`src/rtl/regfile_mp.sv`:
```
// Multi-port register file with write-back and link write ports, optional r0 hardwiring,
// write-to-read bypass and a per-register busy scoreboard for decode hazard checks.
module regfile_mp #(
    parameter int unsigned DATA_W   = 32,
    parameter int unsigned ADDR_W   = 5,
    parameter int unsigned NUM_RD   = 2,
    parameter int unsigned ZERO_REG = 1,
    parameter int unsigned BYPASS   = 1
) (
    input  logic                       clk,
    input  logic                       rst_n,
    input  logic                       wb_en,
    input  logic [ADDR_W-1:0]          wb_num,
    input  logic [DATA_W-1:0]          wb_data,
    input  logic                       lk_en,
    input  logic [ADDR_W-1:0]          lk_num,
    input  logic [DATA_W-1:0]          lk_data,
    input  logic [NUM_RD*ADDR_W-1:0]   rd_num,
    output logic [NUM_RD*DATA_W-1:0]   rd_data,
    output logic [NUM_RD-1:0]          rd_busy,
    input  logic                       set_en,
    input  logic [ADDR_W-1:0]          set_num,
    output logic                       busy_any
);

    localparam int NUM_REGS = 2 ** ADDR_W;
    localparam bit HAS_ZERO = (ZERO_REG != 0);
    localparam bit HAS_BYP  = (BYPASS != 0);

    logic [DATA_W-1:0]   regs_q [NUM_REGS];
    logic [NUM_REGS-1:0] busy_q;
    logic [NUM_REGS-1:0] busy_d;

    logic wb_act;
    logic lk_act;
    logic set_act;

    // Accesses to a hardwired r0 are dropped here, so they neither write, bypass nor mark busy.
    assign wb_act  = wb_en  && !(HAS_ZERO && (wb_num  == '0));
    assign lk_act  = lk_en  && !(HAS_ZERO && (lk_num  == '0));
    assign set_act = set_en && !(HAS_ZERO && (set_num == '0));

    // Link write is issued last so it wins a same-index collision with write-back.
    always_ff @(posedge clk or negedge rst_n) begin
        if (!rst_n) begin
            for (int i = 0; i < NUM_REGS; i++) begin
                regs_q[i] <= '0;
            end
        end else begin
            if (wb_act) begin
                regs_q[wb_num] <= wb_data;
            end
            if (lk_act) begin
                regs_q[lk_num] <= lk_data;
            end
        end
    end

    // A new producer marked this cycle supersedes a retiring write to the same register.
    always_comb begin
        busy_d = busy_q;
        if (wb_act) begin
            busy_d[wb_num] = 1'b0;
        end
        if (lk_act) begin
            busy_d[lk_num] = 1'b0;
        end
        if (set_act) begin
            busy_d[set_num] = 1'b1;
        end
        if (HAS_ZERO) begin
            busy_d[0] = 1'b0;
        end
    end

    always_ff @(posedge clk or negedge rst_n) begin
        if (!rst_n) begin
            busy_q <= '0;
        end else begin
            busy_q <= busy_d;
        end
    end

    for (genvar k = 0; k < NUM_RD; k++) begin : g_rd
        logic [ADDR_W-1:0] idx;
        logic              hit_lk;
        logic              hit_wb;
        logic              is_zero;

        assign idx     = rd_num[k*ADDR_W +: ADDR_W];
        assign hit_lk  = HAS_BYP && lk_act && (lk_num == idx);
        assign hit_wb  = HAS_BYP && wb_act && (wb_num == idx);
        assign is_zero = HAS_ZERO && (idx == '0);

        assign rd_data[k*DATA_W +: DATA_W] = hit_lk  ? lk_data :
                                             hit_wb  ? wb_data :
                                             is_zero ? '0      : regs_q[idx];

        // A value forwarded this cycle already satisfies the reader.
        assign rd_busy[k] = busy_q[idx] && !(hit_lk || hit_wb);
    end

    assign busy_any = |rd_busy;

endmodule

```
`config.mk`:
```
export PLATFORM = ihp-sg13g2
export DESIGN_NAME = regfile_mp
export DESIGN_NICKNAME = d
export VERILOG_FILES = /design/src/rtl/regfile_mp.sv
export SDC_FILE = /design/constraint.sdc
export NUM_CORES = 2
export LEC_CHECK = 0
export BUFFER_PORTS_ARGS = -buffer_cell sg13g2_buf_2
export CAP_MARGIN = 20
export CORE_UTILIZATION = 40
export CTS_BUF_LIST = sg13g2_buf_4 sg13g2_buf_8
export CTS_CLUSTER_DIAMETER = 200
export CTS_CLUSTER_SIZE = 6
export DETAILED_ROUTE_END_ITERATION = 10
export SKIP_CTS_REPAIR_TIMING = 1
export SYNTH_ARGS = -nofsm -noshare
export SYNTH_HDL_FRONTEND = slang
export SYNTH_SLANG_ARGS = --single-unit
```
`constraint.sdc`:
```
create_clock -name clk -period 1.09 [get_ports clk]
set_input_delay 0.0545 -clock clk [delete_from_list [all_inputs] [get_ports clk]]
set_output_delay 0.0545 -clock clk [all_outputs]
set_load 0.01 [all_outputs]
```
* Word level (Yosys, flattened, before mapping)
Index checks and enable logic that the tools add are counted.
Operators by class: $lt $le $gt $ge 14, eq/ne operators 4, mux-type cells 33, bitwise gates (word level) 9, reduce and logical (&&, ||, !) cells 27
Operators by type and width (count):
- $bwmux 1024 | 2
- $mux 1024 | 2
- $mux 32 | 15
- $bmux 32 s5 | 2
- $demux 32 s5 | 2
- $and 32x32->32 | 2
- $not 32->32 | 2
- $or 32x32->32 | 1
- $lt 5x6->1 const B | 5
- $logic_not 5->1 | 5
- $ge 6x6->1 const B | 4
- $not 5->6 | 4
- $eq 5x5->1 | 4
- $demux 1 s5 | 3
- $ge 5x1->1 const B | 3
- $logic_and 1x1->1 | 14
- $lt 6x1->1 const B | 2
- $bmux 1 s5 | 2
- $logic_not 1->1 | 5
- $mux 1 | 5
- $logic_or 1x1->1 | 2
- $reduce_or 2->1 | 1
Word-level totals: bits in registers 1055, bits of input ports 94, output and inout bits 67, word-level logic and storage cells 120

* Depth between registers and ports, before layout
depth after elaboration 11, mapped depth 11

* Worst setup path after synthesis
No wires, ideal clock.
path type input to output, start point input port rd_num[7], end point output port rd_data[50], arrival 1147 ps, data required time 1036 ps, path slack -112 ps, cell stages on the path 8, path buffers 4, cells stage by stage buf_8 > buf_4 > buf_4 > buf_4 > mux4_1 > mux2_1 > a221oi_1 > o21ai_1
Between the ends: word-level cells in the longest chain between the ends 7, elaborated cells on any way between the ends 12, those cells by class eq/ne (2); mux (6); bitwise (1); reduce/logical (3)
Ends and longest elaborated chain:
- from (decl) | RTL line 18 | input logic [NUM_RD*ADDR_W-1:0] rd_num,
- $not 5->6 (implied by the code) | RTL line 97 | is_zero ? '0 : regs_q[idx];
- $bmux 32 s5 | RTL line 97
- $mux 32 (implied by the code) (2 in series) | RTL line 97
- $mux 32 | RTL line 97
- $mux 32 | RTL line 96 | hit_wb ? wb_data :
- $mux 32 * | RTL line 95 | assign rd_data[k*DATA_W +: DATA_W] = hit_lk ? lk_data :
- to (decl) | RTL line 19 | output logic [NUM_RD*DATA_W-1:0] rd_data,
Every way passes the cells marked *; elsewhere a longest branch is shown, timed or not. The select of a mux whose other input is x is not followed.

* Worst setup path after layout
start point register regs_q[513] in the netlist's numbering, end point output port rd_data[1]
Between the ends: word-level cells in the longest chain between the ends 6
Ends and longest elaborated chain:
- from (decl) | RTL line 30 | logic [DATA_W-1:0] regs_q [NUM_REGS];
- from (signal, indexed assignment) | RTL line 51 | regs_q[wb_num] <= wb_data;
- from (signal, indexed assignment) | RTL line 54 | regs_q[lk_num] <= lk_data;
- $bmux 32 s5 | RTL line 97
- $mux 32 (implied by the code) (2 in series) | RTL line 97
- $mux 32 | RTL line 97
- $mux 32 | RTL line 96
- $mux 32 | RTL line 95
Every way passes these cells. The select of a mux whose other input is x is not followed.

==> metrics.txt <==
TAP cells 0; Comb power frac 0.253; Arrival @ worst endpoint 2060 ps; dpl ws -1340 ps; clk root buf buf_8; final setup violation count 86; Hold Crit Start wb_data[24]; Worst Path Max Fanout 2; Sw Pwr 30.7 mW; vias in the first global route 68100; status finished with violations; CP endpoint kind primary output; Max VDD drop 0.0214 V; Metal2 usage in global routing 0.328; DRC Markers 0; path type of the worst setup path register to primary output; # IOs 161; Post-Syn Area 127000 sq um; GPL Wtd Cong 0.583; syn avg cell area 16.6 sq um; net count reported at finish 10200; die area 358000 sq um; Synth warnings 1; PortBufs 160; Initial Util 0.403; Pre-Repair DR Iteration Count 5; Core Rows 148; latest clock arrival within the worst-skew pair 500 ps; P per Cell Area 786 nW/um^2; total wire length 432 mm; Critical R2R Launch regs_q[798]; max-fanout violation count 1; violation count after the first detailed-route iteration 7049; grt Metal3 use 0.245; Static Leak 11000 nW; total track usage 0.147; Area Overhead vs Synth 27.5%; post-route minimum period 2120 ps; failing checks max-fanout violations, negative setup slack; H-tree Lvls 5; Worst Hold Depth 6; DIE WIDTH 598 um; Seq pwr share 0.532; crit share post-route 1.94; Post-Layout Inst Area 162000 sq um; syn nets 7718; Design Power 127 mW; min setup slack post-route -1030 ps; initial antenna violation count 9; worst reg-to-reg path cell count 4; unrepaired setup endpoints after global routing yes; share of the yosys chip area belonging to registers 0.395; GRT Residual Overflow 0; Worst Setup Start Kind register; largest net degree at the start of global routing 17; endpoints failing hold 0; share of cells above drive strength 1 0.198; first-pass GRT wire length 593 mm; Reg clk slew, reported paths 30 ps; required time worst endpoint 1040 ps; P_int 96.4 mW; post-route insts no fill 10100; Metal4 Use GR 0.0211; Detailed Place HPWL 337 mm; Slew Viols, Final 0; core area 315000 sq um; max_cap viols 0; Hold Path Class primary input to register; CTS tree built; Post-DRT Antenna Nets 0; maximum buffer depth of the clock tree 4; Fmax 473 MHz; CTS Buf Count 220; max_slew headroom 0.809; GRT busiest layer Metal2; post-synth cell types 38; via count 73200; placed instance count 9758; Min-Delay Endpoint regs_q[888]; post-synthesis instance total 7624; clk sinks 1023; Worst Clk Skew 0 ps; final setup TNS -46890 ps; reg2reg end regs_q[798]; flops & latches, synth 1023; clock share of power 0.215; Post-Place Cell Area 154000 sq um; Worst Tran Pin Value 478 ps; flop2flop setup slack 360 ps; die height 598 um; per-cell routed wire length 42.8 um; vias per cell 7.25; switch share 0.241
sequential cells by signal, summed over array words and instances, names as in the netlist:
register and count:
busy_q 31, regs_q 992
worst max-delay path, stage by stage, from the launching register on:
cell	delay (ps)
dfrbpq_1	190
buf_1	80
nand2b_1	80
o21ai_1	90
a221oi_1	150
nand4_1	250
buf_4	140
a22oi_1	370
buf_2	200
cell type report:
type,count,area [sq um]
multi-input combinational,5596,65900
sequential,1023,50300
inverter,28,156
clock buffer,232,5470
antenna,6,32.7
timing repair buffer,3209,39800
fill,17300,153000
metrics by stage:
step | util | hold slack [ps]
2_1_floorplan | - | 152
3_3_place_gp | 0.488 | 284
3_5_place_dp | 0.488 | 286
4_1_cts | 0.506 | -324
5_1_grt | 0.514 | -5.16
6_report | 0.514 | 56.2
how the worst max path moves through the flow:
| stage | start | to | slack (ps) | cells after the start |
|---|---|---|---|---|
| finish | regs_q[513] | rd_data[1] | -1030 | 8 |
| global route | regs_q[991] | rd_data[63] | -1170 | 8 |
| CTS | rd_num[2] | rd_data[11] | -1350 | 16 |
| detailed placement | rd_num[2] | rd_data[11] | -1340 | 16 |
| global placement | rd_num[5] | rd_data[63] | -1050 | 12 |
| floorplan | rd_num[7] | rd_data[55] | -50 | 8 |
layer usage:
metal	vias to the layer above	wire, um
Metal5	-	3220
Metal4	251	44500
Metal3	4945	196000
Metal2	34900	188000
Metal1	33000	-
power by group through the flow:
stage	combinational (mW)	sequential (mW)	clock, mW
floorplan	18.4	66.5	0
global placement	29.6	67.2	0
detailed placement	30.5	67.5	0
CTS	30.7	67.2	26.8
global route	34.3	68.1	28.4
finish	32.2	67.6	27.4
cells by family (layout without fill, tap and decap cells):
group                     Yosys count  count (layout)  share of synthesized area
and+or+nand+nor                  2301            2301                      0.152
AOI/OAI and AO/OA                2194            2194                      0.165
muxes                            1082            1082                      0.197
DFF                              1023            1023                      0.395
buffers and inverters            1005            3469                     0.0884
xor gates and xnor gates           19              19                    0.00217
other                               0               6                          0
cells in the mapped netlist, drive strengths merged:
master / count / share of area
and4: 25 / 0.0029
mux4: 268 / 0.080
o21ai: 884 / 0.063
nor3: 23 / 0.0018
mux2: 814 / 0.12
dfrbpq: 1023 / 0.40
nor2: 696 / 0.040
nand3b: 10 / 0.0010
a21oi: 965 / 0.069
or2: 49 / 0.0035
xnor2: 14 / 0.0016
nand4: 15 / 0.0013
a21o: 6 / 0.00060
or4: 5 / 0.00057
and3: 9 / 0.00090
buf: 977 / 0.087
nor2b: 352 / 0.025
a22oi: 223 / 0.019
or3: 5 / 0.00051
nand2: 554 / 0.032
and2: 109 / 0.0078
nand2b: 370 / 0.026
a221oi: 116 / 0.013
nor4: 55 / 0.0070
xor2: 5 / 0.00057
nand3: 24 / 0.0017
inv: 28 / 0.0012
layout by cell type, fill, tap and decap left out, types with 116 or more instances in the layout:
cell type,instances
a221oi_1,116
dfrbpq_1,922
a22oi_1,223
buf_2,658
nand2b_1,357
nor2_1,676
nor2b_1,348
nand2_1,552
a21oi_1,952
mux4_1,268
buf_4,246
o21ai_1,884
buf_1,1586
mux2_1,812
buf_8,766
No activity file was read; power rests on OpenSTA's default activity.
